### src/rtl/imem_responder_pkg.sv
// ----------------------------------------------------------------------------
// imem_pkg
// Shared definitions for the instruction-memory responder:
//   - FSM state encodings (IMEM_IDLE .. IMEM_HOLD)
//   - RV_NOP, the instruction returned for a misaligned fetch
//   - IMEM_CTR_W, width of the wait-state counter
//   - is_misaligned(), low-address-bit test used by the optional
//     IMEM_MISALIGN_EN feature
// ----------------------------------------------------------------------------
package imem_pkg;

    localparam int IMEM_CTR_W = 3;

    localparam logic [2:0] IMEM_IDLE = 3'd0;
    localparam logic [2:0] IMEM_WAIT = 3'd1;
    localparam logic [2:0] IMEM_READ = 3'd2;
    localparam logic [2:0] IMEM_CAP  = 3'd3;
    localparam logic [2:0] IMEM_HOLD = 3'd4;

    localparam logic [31:0] RV_NOP = 32'h00000013;

    function automatic logic is_misaligned(input logic [1:0] byte_lo);
        return byte_lo != 2'b00;
    endfunction

endpackage

### src/rtl/imem_responder_if.sv
// ----------------------------------------------------------------------------
// imem_responder_if
// Fetch handshake between the pipeline front end and the instruction-memory
// responder.
//   reqValid / reqAddr : fetch request (byte address)
//   stall              : consumer cannot take rdata this cycle
//   flush              : redirect, kills any in-flight or held response
//   memReady           : responder idle or holding valid data
//   rvalid / rdata     : fetched instruction
// Modports: master = pipeline side, slave = responder side.
// ----------------------------------------------------------------------------
interface imem_responder_if #(
    parameter int ADDR_W = 32,
    parameter int DATA_W = 32
);
    logic              reqValid;
    logic [ADDR_W-1:0] reqAddr;
    logic              stall;
    logic              flush;
    logic              memReady;
    logic              rvalid;
    logic [DATA_W-1:0] rdata;

    modport master (
        output reqValid,
        output reqAddr,
        output stall,
        output flush,
        input  memReady,
        input  rvalid,
        input  rdata
    );

    modport slave (
        input  reqValid,
        input  reqAddr,
        input  stall,
        input  flush,
        output memReady,
        output rvalid,
        output rdata
    );
endinterface

### src/rtl/imem_responder_wait_ctr.sv
// ----------------------------------------------------------------------------
// imem_wait_ctr
// Loadable down-counter that times the wait states before a ROM read.
//   clk      : rising-edge clock
//   reset    : synchronous, active-high; clears the count
//   load     : load load_val (has priority over dec)
//   load_val : value loaded on load
//   dec      : decrement by one; saturates at zero instead of wrapping
//   done     : count is 1, i.e. this is the last wait cycle
// ----------------------------------------------------------------------------
module imem_wait_ctr
    import imem_pkg::*;
(
    input  logic                  clk,
    input  logic                  reset,
    input  logic                  load,
    input  logic [IMEM_CTR_W-1:0] load_val,
    input  logic                  dec,
    output logic                  done
);

    logic [IMEM_CTR_W-1:0] count_reg;

    always_ff @(posedge clk) begin
        if (reset) begin
            count_reg <= '0;
        end else if (load) begin
            count_reg <= load_val;
        end else if (dec && (count_reg != '0)) begin
            count_reg <= count_reg - 1'b1;
        end
    end

    assign done = (count_reg == IMEM_CTR_W'(1));

endmodule

### src/rtl/imem_responder.sv
// ----------------------------------------------------------------------------
// imem_responder
// Instruction-memory side of the fetch handshake. Accepts a fetch request,
// waits WAIT_CYCLES cycles, reads a synchronous ROM port, captures the word
// and holds it (rvalid) until the pipeline consumes it. flush abandons any
// in-flight or held response; a request arriving with flush is accepted as a
// jump target.
//
// Ports:
//   clk      : rising-edge clock
//   reset    : synchronous, active-high
//   fetch    : imem_responder_if.slave (reqValid, reqAddr, stall, flush,
//              memReady, rvalid, rdata)
//   memEn    : ROM read enable (high in READ only)
//   memAddr  : ROM word address latched at accept
//   memRdata : ROM data, valid the cycle after memEn
//   misalign : (only with IMEM_MISALIGN_EN) held response is the NOP
//              returned for a misaligned address
//
// Optional feature macro: IMEM_MISALIGN_EN. When defined, an accepted request
// with reqAddr[1:0] != 0 skips the ROM and goes straight to HOLD with RV_NOP.
// ----------------------------------------------------------------------------
module imem_responder
    import imem_pkg::*;
#(
    parameter int ADDR_W      = 32,
    parameter int DATA_W      = 32,
    parameter int DEPTH_LOG2  = 10,
    parameter int WAIT_CYCLES = 3
) (
    input  logic                  clk,
    input  logic                  reset,
    imem_responder_if.slave       fetch,
    output logic                  memEn,
    output logic [DEPTH_LOG2-1:0] memAddr,
    input  logic [DATA_W-1:0]     memRdata
`ifdef IMEM_MISALIGN_EN
    ,
    output logic                  misalign
`endif
);

    logic [2:0]            state_reg;
    logic [2:0]            state_next;
    logic [DATA_W-1:0]     rdata_reg;
    logic [DEPTH_LOG2-1:0] addr_reg;
    logic                  accept;
    logic                  capture;
    logic                  req_misaligned;
    logic [2:0]            accept_state;
    logic                  ctr_done;

    // Upper address bits beyond the ROM and the byte offset are not decoded.
    logic unused_addr_bits;
    assign unused_addr_bits = ^{fetch.reqAddr[ADDR_W-1:DEPTH_LOG2+2], fetch.reqAddr[1:0]};

`ifdef IMEM_MISALIGN_EN
    assign req_misaligned = is_misaligned(fetch.reqAddr[1:0]);
`else
    assign req_misaligned = 1'b0;
`endif

    // Where a freshly accepted request goes: misaligned requests bypass the
    // ROM entirely, zero wait states go straight to the read.
    assign accept_state = req_misaligned      ? IMEM_HOLD :
                          (WAIT_CYCLES == 0)  ? IMEM_READ : IMEM_WAIT;

    always_comb begin
        state_next = state_reg;

        // A request is taken when idle, when the held word is being consumed
        // (back-to-back), or alongside a flush (jump target) in any state.
        accept = fetch.reqValid &&
                 (fetch.flush ||
                  (state_reg == IMEM_IDLE) ||
                  ((state_reg == IMEM_HOLD) && !fetch.stall));

        case (state_reg)
            IMEM_IDLE: ;
            IMEM_WAIT: begin
                if (fetch.flush) begin
                    state_next = IMEM_IDLE;
                end else if (ctr_done) begin
                    state_next = IMEM_READ;
                end
            end
            IMEM_READ: state_next = fetch.flush ? IMEM_IDLE : IMEM_CAP;
            IMEM_CAP:  state_next = fetch.flush ? IMEM_IDLE : IMEM_HOLD;
            IMEM_HOLD: begin
                // flush wins over stall: the held word is dropped.
                if (fetch.flush || !fetch.stall) begin
                    state_next = IMEM_IDLE;
                end
            end
            default:   state_next = IMEM_IDLE;
        endcase

        if (accept) begin
            state_next = accept_state;
        end
    end

    // A flushed capture must leave rdata untouched.
    assign capture = (state_reg == IMEM_CAP) && !fetch.flush;

    imem_wait_ctr u_wait_ctr (
        .clk      (clk),
        .reset    (reset),
        .load     (accept),
        .load_val (IMEM_CTR_W'(WAIT_CYCLES)),
        .dec      (state_reg == IMEM_WAIT),
        .done     (ctr_done)
    );

    always_ff @(posedge clk) begin
        if (reset) begin
            state_reg <= IMEM_IDLE;
            rdata_reg <= '0;
            addr_reg  <= '0;
        end else begin
            state_reg <= state_next;
            if (accept) begin
                addr_reg <= fetch.reqAddr[DEPTH_LOG2+1:2];
            end
            if (accept && req_misaligned) begin
                rdata_reg <= DATA_W'(RV_NOP);
            end else if (capture) begin
                rdata_reg <= memRdata;
            end
        end
    end

`ifdef IMEM_MISALIGN_EN
    logic misalign_reg;

    // Set by a misaligned accept, cleared as soon as HOLD is left.
    always_ff @(posedge clk) begin
        if (reset) begin
            misalign_reg <= 1'b0;
        end else if (accept) begin
            misalign_reg <= req_misaligned;
        end else if (state_next != IMEM_HOLD) begin
            misalign_reg <= 1'b0;
        end
    end

    assign misalign = misalign_reg;
`endif

    assign fetch.memReady = (state_reg == IMEM_IDLE) || (state_reg == IMEM_HOLD);
    assign fetch.rvalid   = (state_reg == IMEM_HOLD);
    assign fetch.rdata    = rdata_reg;
    assign memEn          = (state_reg == IMEM_READ);
    assign memAddr        = addr_reg;

endmodule

### src/flat_wrapper.sv
// flat-port wrapper written by rule: the top's interface ports become plain ports
module imem_responder_flat import imem_pkg::*;
#(
    parameter int ADDR_W      = 32,
    parameter int DATA_W      = 32,
    parameter int DEPTH_LOG2  = 10,
    parameter int WAIT_CYCLES = 3
)
  (clk, reset, memEn, memAddr, memRdata, fetch_reqValid, fetch_reqAddr, fetch_stall, fetch_flush, fetch_memReady, fetch_rvalid, fetch_rdata);
  imem_responder_if #(.ADDR_W(ADDR_W), .DATA_W(DATA_W)) fetch_i ();
  input  logic clk;
  input  logic reset;
  output logic memEn;
  output logic [DEPTH_LOG2-1:0] memAddr;
  input  logic [DATA_W-1:0] memRdata;
  input wire logic [$bits(fetch_i.reqValid)-1:0] fetch_reqValid;
  input wire logic [$bits(fetch_i.reqAddr)-1:0] fetch_reqAddr;
  input wire logic [$bits(fetch_i.stall)-1:0] fetch_stall;
  input wire logic [$bits(fetch_i.flush)-1:0] fetch_flush;
  output wire logic [$bits(fetch_i.memReady)-1:0] fetch_memReady;
  output wire logic [$bits(fetch_i.rvalid)-1:0] fetch_rvalid;
  output wire logic [$bits(fetch_i.rdata)-1:0] fetch_rdata;
  assign fetch_i.reqValid = fetch_reqValid;
  assign fetch_i.reqAddr = fetch_reqAddr;
  assign fetch_i.stall = fetch_stall;
  assign fetch_i.flush = fetch_flush;
  assign fetch_memReady = fetch_i.memReady;
  assign fetch_rvalid = fetch_i.rvalid;
  assign fetch_rdata = fetch_i.rdata;
  imem_responder #(.ADDR_W(ADDR_W), .DATA_W(DATA_W), .DEPTH_LOG2(DEPTH_LOG2), .WAIT_CYCLES(WAIT_CYCLES)) u_core (.clk(clk), .reset(reset), .fetch(fetch_i), .memEn(memEn), .memAddr(memAddr), .memRdata(memRdata));
endmodule
### config.mk
export PLATFORM = asap7
export DESIGN_NAME = imem_responder_flat
export DESIGN_NICKNAME = d
export VERILOG_FILES = /design/src/rtl/imem_responder_pkg.sv /design/src/rtl/imem_responder_if.sv /design/src/rtl/imem_responder_wait_ctr.sv /design/src/rtl/imem_responder.sv /design/src/flat_wrapper.sv
export SDC_FILE = /design/constraint.sdc
export NUM_CORES = 1
export LEC_CHECK = 0
export BUFFER_PORTS_ARGS = -buffer_cell BUFx3_ASAP7_75t_R
export CAP_MARGIN = 10
export CORE_AREA = 0.5 0.5 6.5 11.1
export CORNER = BC
export CTS_CLUSTER_DIAMETER = 8
export DETAILED_ROUTE_END_ITERATION = 10
export DIE_AREA = 0 0 7 11.6
export MAX_ROUTING_LAYER = M5
export PLACE_DENSITY_LB_ADDON = 0.15
export SYNTH_ARGS = -nofsm -noshare
export SYNTH_HDL_FRONTEND = slang
export SYNTH_SLANG_ARGS = --single-unit
### constraint.sdc
# times in ps, capacitances in fF
create_clock -name clk -period 350 [get_ports clk]
set_clock_uncertainty 10 [all_clocks]
set_input_delay 70 -clock clk [delete_from_list [all_inputs] [get_ports clk]]
set_output_delay 70 -clock clk [all_outputs]
set_load 5 [all_outputs]
==> reports/qor.yml, run 1 <==
outcome: "complete, no violations"
power_leakage_nw: 24.5
setup-tns-final_ps: 0
core_region_area_um2: 62.5
yosys_register_bits: 48
critical_path_slowest_stage_cell: "DFFHQNx1_ASAP7_75t_R"
max-cap-violations: 0
hold_path_startpoint: "u_core.memAddr[7]"
first_global_vias: 2208
worst_ir_drop_vdd_uv: 2130
finalWirelength_um: 538
floorplan.io_pins: 114
final_area_um2: 40.3
tritoncts: "built"
min_path_type: "flop to flop"
post-route-drc-count: 0
fp.dieArea_um2: 81.2
route.vias.total: 2222
place_congestion: 0.556
timing_worst_setup_path_type: "flop to output port"
unrepaired_setup_endpoints_after_global_routing: "no"
worstSkewPairLatency_ps: 40
cp-endpoint: "fetch_rvalid"
drtIter0Drc: 35
worst-endpoint-arrival_ps: 157
power-per-cell-area_mw_per_mm2: 9280
number_of_placed_cells_counting_well_taps: 393
critical_path.reg2reg.endpoint: "u_core.u_wait_ctr.count_reg[2]"
synth-seq-area-share_pct: 45.0
layout.cells.most_common_list: "BUFx3_ASAP7_75t_R (93), INVx1_ASAP7_75t_R (60), DFFHQNx1_ASAP7_75t_R (48), OA211x2_ASAP7_75t_R (42), NAND2x1_ASAP7_75t_R (34)"
clock_pin_slew_on_the_worst_setup_and_hold_paths_ps: 30
holdPathStages: 1
detailedRoute.firstPassIterationCount: 2
power.share.clock_pct: 25.9
place_hpwl_um: 386
effective_utilization_at_floorplan_pct: 49.7
avgViaCountPerCell: 5.54
finalHoldViolCount: 0
rrSetupSlack_ps: 132
rows: 39
layout-drive-gt1-share_pct: 47.4
final_core_utilization_pct: 64.4
post_synth_instance_area_um2: 31.1
finalWorstSetupSlack_ps: 113
critical_path.endpoint_type: "output port"
largest_net_degree_at_the_start_of_global_routing: 38
die_w_um: 7
finalSetupViolCount: 0
n_antenna_cell: 0
power.switching_fraction_pct: 26.0
final-instance-count-excl-fill: 401
final_common_cell: "BUFx3_ASAP7_75t_R"
worstMarginPinSlew_ps: 143
post_cts_hold_buffer_count: 0
die_y_um: 11.6
power_frac_seq_pct: 58.1
placedInstanceArea_um2: 39.7
cts.repair.resized: 0
area_growth_syn_to_layout_pct: 29.7
wire_per_inst_um: 1.34
fmax_mhz: 4220
clock_tree.root_cell: "BUFx2_ASAP7_75t_R"
synthesis.instances: 239
nets: 391
cts_inserted_buffers: 5
average_footprint_of_a_synthesized_cell_um2: 0.130
synth.net_count: 308
largest_register_ffs: 32
critical_path_peak_fanout: 7
net-switching-power_mw: 0.0973
critical_path_required_ps: 270
h-tree-depth: 2
grt_pass1_wl_um: 912
sequence_of_cells_on_the_critical_path: "NAND2x1 > NOR2x1 > BUFx3"
distinct_cell_type_count_after_synthesis: 22
global_route.overflow_total: 0
critPathMaxStageDelay_ps: 57
power_frac_comb_pct: 16.0
period_minus_slack_ps: 237
worst_r2r_path_depth: 4
port_buffers: 91
drv_slew: 0
cts_setup_buffers: 0
worst_r2r_startpoint: "u_core.state_reg[1]"
pre_cts_ws_ps: 109
synth.yosys.warnings: 1
layout_worst_path_cycle_share_pct: 67.8
intPower_mw: 0.277
clock_path_buffers: 2
worstSetupStartpointType: "flop"
antenna_violating_nets_post_route: 0
clock-sinks: 48
track_usage_pct: 11.3
relSlewSlack_pct: 55.3
critical_path.startpoint: "u_core.state_reg[1]"
[power by group through the flow]
stage / Combinational, mW / Clock, mW / Sequential (mW)
floorplan: 0.0374 / 0 / 0.225
global placement: 0.0598 / 0 / 0.225
detailed placement: 0.0599 / 0 / 0.225
CTS: 0.0602 / 0.0991 / 0.217
global route: 0.0624 / 0.105 / 0.218
finish: 0.0599 / 0.0968 / 0.217
[critical path, delay by kind of cell (launching register included)]
kind	cells	cell delay, ps
flops	1	57
simple gates	2	40
buf+inv	1	19
[through the flow]
stage	total power [mW]	hold WS, ps
after floorplan	0.262	28.8
after global placement	0.285	30.3
after detailed placement	0.285	30.0
after CTS	0.377	31.3
after global routing	0.385	30.0
final	0.374	31.4
[Yosys cell counts]
cell | instances | area, um^2
OR5x1_ASAP7_75t_R | 1 | 0.117
INVx2_ASAP7_75t_R | 1 | 0.0583
OAI21x1_ASAP7_75t_R | 2 | 0.233
OR4x1_ASAP7_75t_R | 4 | 0.408
OA21x2_ASAP7_75t_R | 4 | 0.408
AND4x1_ASAP7_75t_R | 2 | 0.204
BUFx3_ASAP7_75t_R | 6 | 0.525
AND2x2_ASAP7_75t_R | 2 | 0.175
XOR2x2_ASAP7_75t_R | 1 | 0.160
DFFHQNx1_ASAP7_75t_R | 48 | 14.0
NOR2x1_ASAP7_75t_R | 2 | 0.175
NAND2x1_ASAP7_75t_R | 34 | 2.97
BUFx2_ASAP7_75t_R | 7 | 0.510
OA31x2_ASAP7_75t_R | 1 | 0.219
BUFx4f_ASAP7_75t_R | 1 | 0.117
AND3x1_ASAP7_75t_R | 5 | 0.437
AOI21x1_ASAP7_75t_R | 2 | 0.233
OA211x2_ASAP7_75t_R | 42 | 4.90
INVx1_ASAP7_75t_R | 60 | 2.62
BUFx12f_ASAP7_75t_R | 2 | 0.525
BUFx6f_ASAP7_75t_R | 1 | 0.146
AOI211x1_ASAP7_75t_R | 11 | 1.92
[worst min-delay path by stage]
| stage | end | slack, ps |
|---|---|---|
| CTS | u_core.u_wait_ctr.count_reg[0] | 31 |
| floorplan | u_core.memAddr[0] | 29 |
| global placement | u_core.memAddr[0] | 30 |
| global route | u_core.u_wait_ctr.count_reg[0] | 30 |
| finish | u_core.memAddr[7] | 31 |
| detailed placement | u_core.memAddr[7] | 30 |
[cells by family (layout without fill, tap and decap cells)]
family	Yosys count	count (layout)	share of synthesized area (%)
buffers and inverters	78	162	14.5
XOR/XNOR	1	1	0.516
AO/OA/AOI/OAI	62	62	25.5
flip-flops	48	48	45.0
AND/OR/NAND/NOR	50	50	14.5
[layout make-up]
cell class / count / area [um^2]
Clock buffer: 8 / 0.627
Fill cell: 338 / 22.2
Inverter: 61 / 2.68
Multi-Input combinational cell: 113 / 12.6
Sequential cell: 48 / 14.0
Tap cell: 78 / 2.27
Timing Repair Buffer: 93 / 8.14
[metal layers]
layer	GRT usage [%]	share of wire, %	up-vias	wire [um]
M6	-	0	0	0
M2	17.9	38	1095	206
M3	16.7	47	133	252
M1	-	-	940	-
M7	-	0	-	0
M5	5.47	8.6	0	46
M4	2.67	5.9	54	32
Power figures use the tool's default switching activity.
==> run 2: changes to the inputs <==
Settings changed: CORE_AREA 0.5 0.5 6.5 11.1 to 0.5 0.5 7.1 12.1, DIE_AREA 0 0 7 11.6 to 0 0 7.6 12.6.
Clock period 350 ps to 204 ps, I/O delays scaled along.
==> reports/qor.yml, run 2 (same netlist as run 1, synthesis figures left out) <==
worstSetupStartpointType: "flop"
area_growth_syn_to_layout_pct: 35.1
largest_net_degree_at_the_start_of_global_routing: 37
outcome: "complete, no violations"
timing.critical_path.max_delay_family: "flip-flops"
avgViaCountPerCell: 5.49
power.share.clock_pct: 31.0
worst_ir_drop_vdd_uv: 5830
power.switching_fraction_pct: 25.1
post_cts_hold_buffer_count: 0
n_antenna_cell: 0
place_hpwl_um: 409
intPower_mw: 0.522
clock_path_buffers: 2
final_common_cell: "BUFx3_ASAP7_75t_R"
critical_path.endpoint_type: "output port"
power_frac_comb_pct: 15.6
worstSkewPairLatency_ps: 42
placedInstanceArea_um2: 40.8
period_minus_slack_ps: 200
finalWirelength_um: 559
layout.cells.most_common_list: "BUFx3_ASAP7_75t_R (103), INVx1_ASAP7_75t_R (59), DFFHQNx1_ASAP7_75t_R (48), OA211x2_ASAP7_75t_R (42), NAND2x1_ASAP7_75t_R (33)"
nets: 403
cts_inserted_buffers: 5
critical_path_slowest_stage_cell: "DFFHQNx1_ASAP7_75t_R"
min_path_type: "primary input to flop"
layout_worst_path_cycle_share_pct: 97.9
clock-sinks: 48
setup-tns-final_ps: 0
worst-endpoint-arrival_ps: 149
antenna_violating_nets_post_route: 0
cpMostUsedCell: "BUFx3_ASAP7_75t_R"
rrSetupSlack_ps: 19
m4_length_um: 47
critPathMaxStageDelay_ps: 50
finalSetupViolCount: 0
sequence_of_cells_on_the_critical_path: "BUFx3 > AND3x1 > BUFx3"
critical_path.reg2reg.endpoint: "u_core.fetch.rdata[3]"
die_w_um: 7.60
worst_r2r_startpoint: "u_core.state_reg[2]"
post-route-drc-count: 0
clock_pin_slew_on_the_worst_setup_and_hold_paths_ps: 20
relSlewSlack_pct: 82.5
fmax_mhz: 5000
floorplan.io_pins: 114
port_buffers: 91
rows: 42
critical_path_required_ps: 153
clock_tree.root_cell: "BUFx4_ASAP7_75t_R"
place_congestion: 0.544
global_route.overflow_total: 0
route.top_layer_used: "M5"
power-per-cell-area_mw_per_mm2: 16600
first_global_vias: 2290
net-switching-power_mw: 0.175
power_frac_seq_pct: 53.4
fp.dieArea_um2: 95.8
holdPathStages: 2
critical_path_buf_inv_count: 2
drtIter0Drc: 12
total_power_mw: 0.697
effective_utilization_at_floorplan_pct: 41.9
fin_hold_ws_ps: 1.25
worstSetupPathDepth: 3
tritoncts: "built"
power_leakage_nw: 26.7
detailedRoute.firstPassIterationCount: 3
die_y_um: 12.6
critical_path_peak_fanout: 5
wire_per_inst_um: 1.33
final_area_um2: 42.0
final_core_utilization_pct: 56.7
m2_length_um: 213
critical_path.startpoint: "u_core.state_reg[0]"
worst_r2r_path_depth: 5
h-tree-depth: 2
finalHoldViolCount: 0
m3_layer_wire_length_in_the_routed_design_um: 257
max-cap-violations: 0
cp-endpoint: "memEn"
route.vias.total: 2302
core_region_area_um2: 74.1
grt_pass1_wl_um: 939
unrepaired_setup_endpoints_after_global_routing: "yes"
track_usage_pct: 9.82
layout-drive-gt1-share_pct: 49.9
timing_worst_setup_path_type: "flop to output port"
largest_register_ffs: 32
worstMarginPinSlew_ps: 56.1
drv_slew: 0
[run 2: changes by cell type in the layout (fill, tap and decap cells not counted), sizes merged]
cell and delta:
BUF +11, INV +1
[run 2: area by class of cell]
type / instances / area, um^2
Timing Repair Buffer: 105 / 9.30
Fill cell: 431 / 32.1
Multi-Input combinational cell: 113 / 12.6
Sequential cell: 48 / 14.0
Clock buffer: 7 / 0.816
Inverter: 61 / 2.70
Clock inverter: 1 / 0.0729
Tap cell: 84 / 2.45
[run 2: how the worst min path moves through the flow]
stage | start | end | slack [ps]
after detailed placement | u_core.memAddr[6] | u_core.memAddr[6] | 30
after global routing | reset | u_core.u_wait_ctr.count_reg[0] | 1
after CTS | reset | u_core.u_wait_ctr.count_reg[0] | 1
after floorplan | reset | u_core.memAddr[0] | 26
after global placement | u_core.memAddr[0] | u_core.memAddr[0] | 30
final | reset | u_core.u_wait_ctr.count_reg[0] | 1
[run 2: power groups by stage]
stage	sequential, mW	clock [mW]	combinational (mW)
final	0.372	0.216	0.109
after global routing	0.372	0.232	0.113
after CTS	0.372	0.221	0.109
after detailed placement	0.386	0	0.108
after global placement	0.386	0	0.108
after floorplan	0.385	0	0.0641
[run 2: timing repair]
| action | CTS | global route |
|---|---|---|
| resized for setup | 0 | 2 |
| setup buffers | 1 | 1 |
| pin swaps | 0 | 1 |
| setup endpoints to repair | 1 | 3 |
| cloned | 0 | 0 |
[run 2: through the flow]
step	worst slack, ps	cells
finish	4.18	419
global route	-2.18	419
CTS	2.22	418
detailed placement	20.9	409
global placement	20.8	409
floorplan	20.2	239
[run 2: layer usage]
metal | global-route usage (%) | vias up
M1 | - | 964
M2 | 15.8 | 1142
M3 | 14.2 | 133
M4 | 2.80 | 63
M5 | 4.45 | 0
M6 | - | 0
M7 | - | -
==> run 3: changes to the inputs <==
Settings changed: CORE_AREA 0.5 0.5 7.1 12.1 to 0.5 0.5 6.5 11.1, DIE_AREA 0 0 7.6 12.6 to 0 0 7 11.6.
Clock period 204 ps to 250 ps, I/O delays scaled along.
==> reports/qor.yml, run 3 (same netlist as run 1, synthesis figures left out) <==
finalHoldViolCount: 0
sequence_of_cells_on_the_critical_path: "NAND2x1 > NOR2x1 > BUFx3"
rows: 39
tritoncts: "built"
outcome: "complete, no violations"
critical_path_slowest_stage_cell: "DFFHQNx1_ASAP7_75t_R"
effective_utilization_at_floorplan_pct: 49.7
antenna_violating_nets_post_route: 0
die_w_um: 7
die_y_um: 11.6
drtIter0Drc: 66
nets: 396
h-tree-depth: 2
first_global_vias: 2214
track_usage_pct: 11.2
unrepaired_setup_endpoints_after_global_routing: "no"
layout.cells.most_common_list: "BUFx3_ASAP7_75t_R (96), INVx1_ASAP7_75t_R (60), DFFHQNx1_ASAP7_75t_R (48), OA211x2_ASAP7_75t_R (42), NAND2x1_ASAP7_75t_R (34)"
avgViaCountPerCell: 5.60
total_power_mw: 0.526
max-cap-violations: 0
critPathMaxStageDelay_ps: 57
final-instance-count-excl-fill: 406
relSlewSlack_pct: 71.1
detailedRoute.firstPassIterationCount: 2
area_growth_syn_to_layout_pct: 31.5
cts_setup_buffers: 0
core_region_area_um2: 62.5
worstSetupStartpointType: "flop"
critical_path_peak_fanout: 7
final.fill_count: 357
largest_register_ffs: 32
n_antenna_cell: 0
worst_ir_drop_vdd_uv: 2960
cts.repair.resized: 0
worstSkewPairLatency_ps: 41
floorplan.io_pins: 114
clock_path_buffers: 2
wire_per_inst_um: 1.31
clock_tree.root_cell: "BUFx2_ASAP7_75t_R"
layout_worst_path_cycle_share_pct: 86.2
min_path_type: "primary input to flop"
critical_path_required_ps: 190
post-route-drc-count: 0
intPower_mw: 0.389
finalSetupViolCount: 0
place_hpwl_um: 394
final_common_cell: "BUFx3_ASAP7_75t_R"
global_route.overflow_total: 0
period_minus_slack_ps: 216
net-switching-power_mw: 0.137
timing_worst_setup_path_type: "flop to output port"
drv_slew: 0
fp.dieArea_um2: 81.2
cts_inserted_buffers: 5
power.switching_fraction_pct: 26.1
worst-endpoint-arrival_ps: 156
finalWirelength_um: 530
power-per-cell-area_mw_per_mm2: 12900
power_leakage_nw: 25.4
power.share.clock_pct: 25.9
number_of_placed_cells_counting_well_taps: 398
power_frac_comb_pct: 16.3
largest_net_degree_at_the_start_of_global_routing: 28
power_frac_seq_pct: 57.9
layout-drive-gt1-share_pct: 48.2
route.vias.total: 2273
critical_path.endpoint_type: "output port"
port_buffers: 91
clock-sinks: 48
post_cts_hold_buffer_count: 0
place_congestion: 0.544
clock_pin_slew_on_the_worst_setup_and_hold_paths_ps: 30
worstMarginPinSlew_ps: 92.5
final_core_utilization_pct: 65.3
grt_pass1_wl_um: 900
setup-tns-final_ps: 0
fmax_mhz: 4640
[run 3: final timing paths]
kind,startpoint,endpoint,slack [ps],cells past startpoint
max,u_core.state_reg[1],fetch_rvalid,34,3
min,reset,u_core.u_wait_ctr.count_reg[0],12,2
max reg2reg,u_core.state_reg[0],u_core.fetch.rdata[2],46,4
min reg2reg,u_core.memAddr[0],u_core.memAddr[0],31,1
[run 3: metrics by stage]
step | instance area, um^2 | hold WS, ps | setup WS, ps
6_report | 40.9 | 11.5 | 34.4
3_5_place_dp | 40.2 | 30.3 | 32.2
2_1_floorplan | 31.1 | 28.8 | 65.8
4_1_cts | 40.9 | 10.2 | 32.5
3_3_place_gp | 40.2 | 30.2 | 33.7
5_1_grt | 40.9 | 8.36 | 25.8
[run 3: cell type report]
cell class	instances	area (um^2)	share of cell area, %
Sequential cell	48	14.0	34.3
Clock buffer	8	0.627	1.53
Tap cell	78	2.27	5.57
Inverter	61	2.68	6.57
Timing Repair Buffer	98	8.69	21.3
Multi-Input combinational cell	113	12.6	30.8
[run 3: critical path, delay by kind of cell, from the launching register on]
kind | cells | cell delay, ps
buffers and inverters | 1 | 18
AND/OR/NAND/NOR | 2 | 39
flip-flops | 1 | 57
[run 3: power groups by stage]
stage | logic [mW] | registers [mW] | clock network, mW
6_report | 0.0855 | 0.304 | 0.136
5_1_grt | 0.0891 | 0.305 | 0.147
4_1_cts | 0.0860 | 0.304 | 0.139
3_5_place_dp | 0.0857 | 0.315 | 0
3_3_place_gp | 0.0853 | 0.315 | 0
2_1_floorplan | 0.0523 | 0.314 | 0
[run 3: routing by layer]
layer / up-vias / wire [um] / track usage (%)
M1: 950 / - / -
M7: - / 0 / -
M5: 0 / 46 / 5.47
M6: 0 / 0 / -
M2: 1143 / 202 / 17.8
M4: 54 / 35 / 2.98
M3: 126 / 246 / 16.3
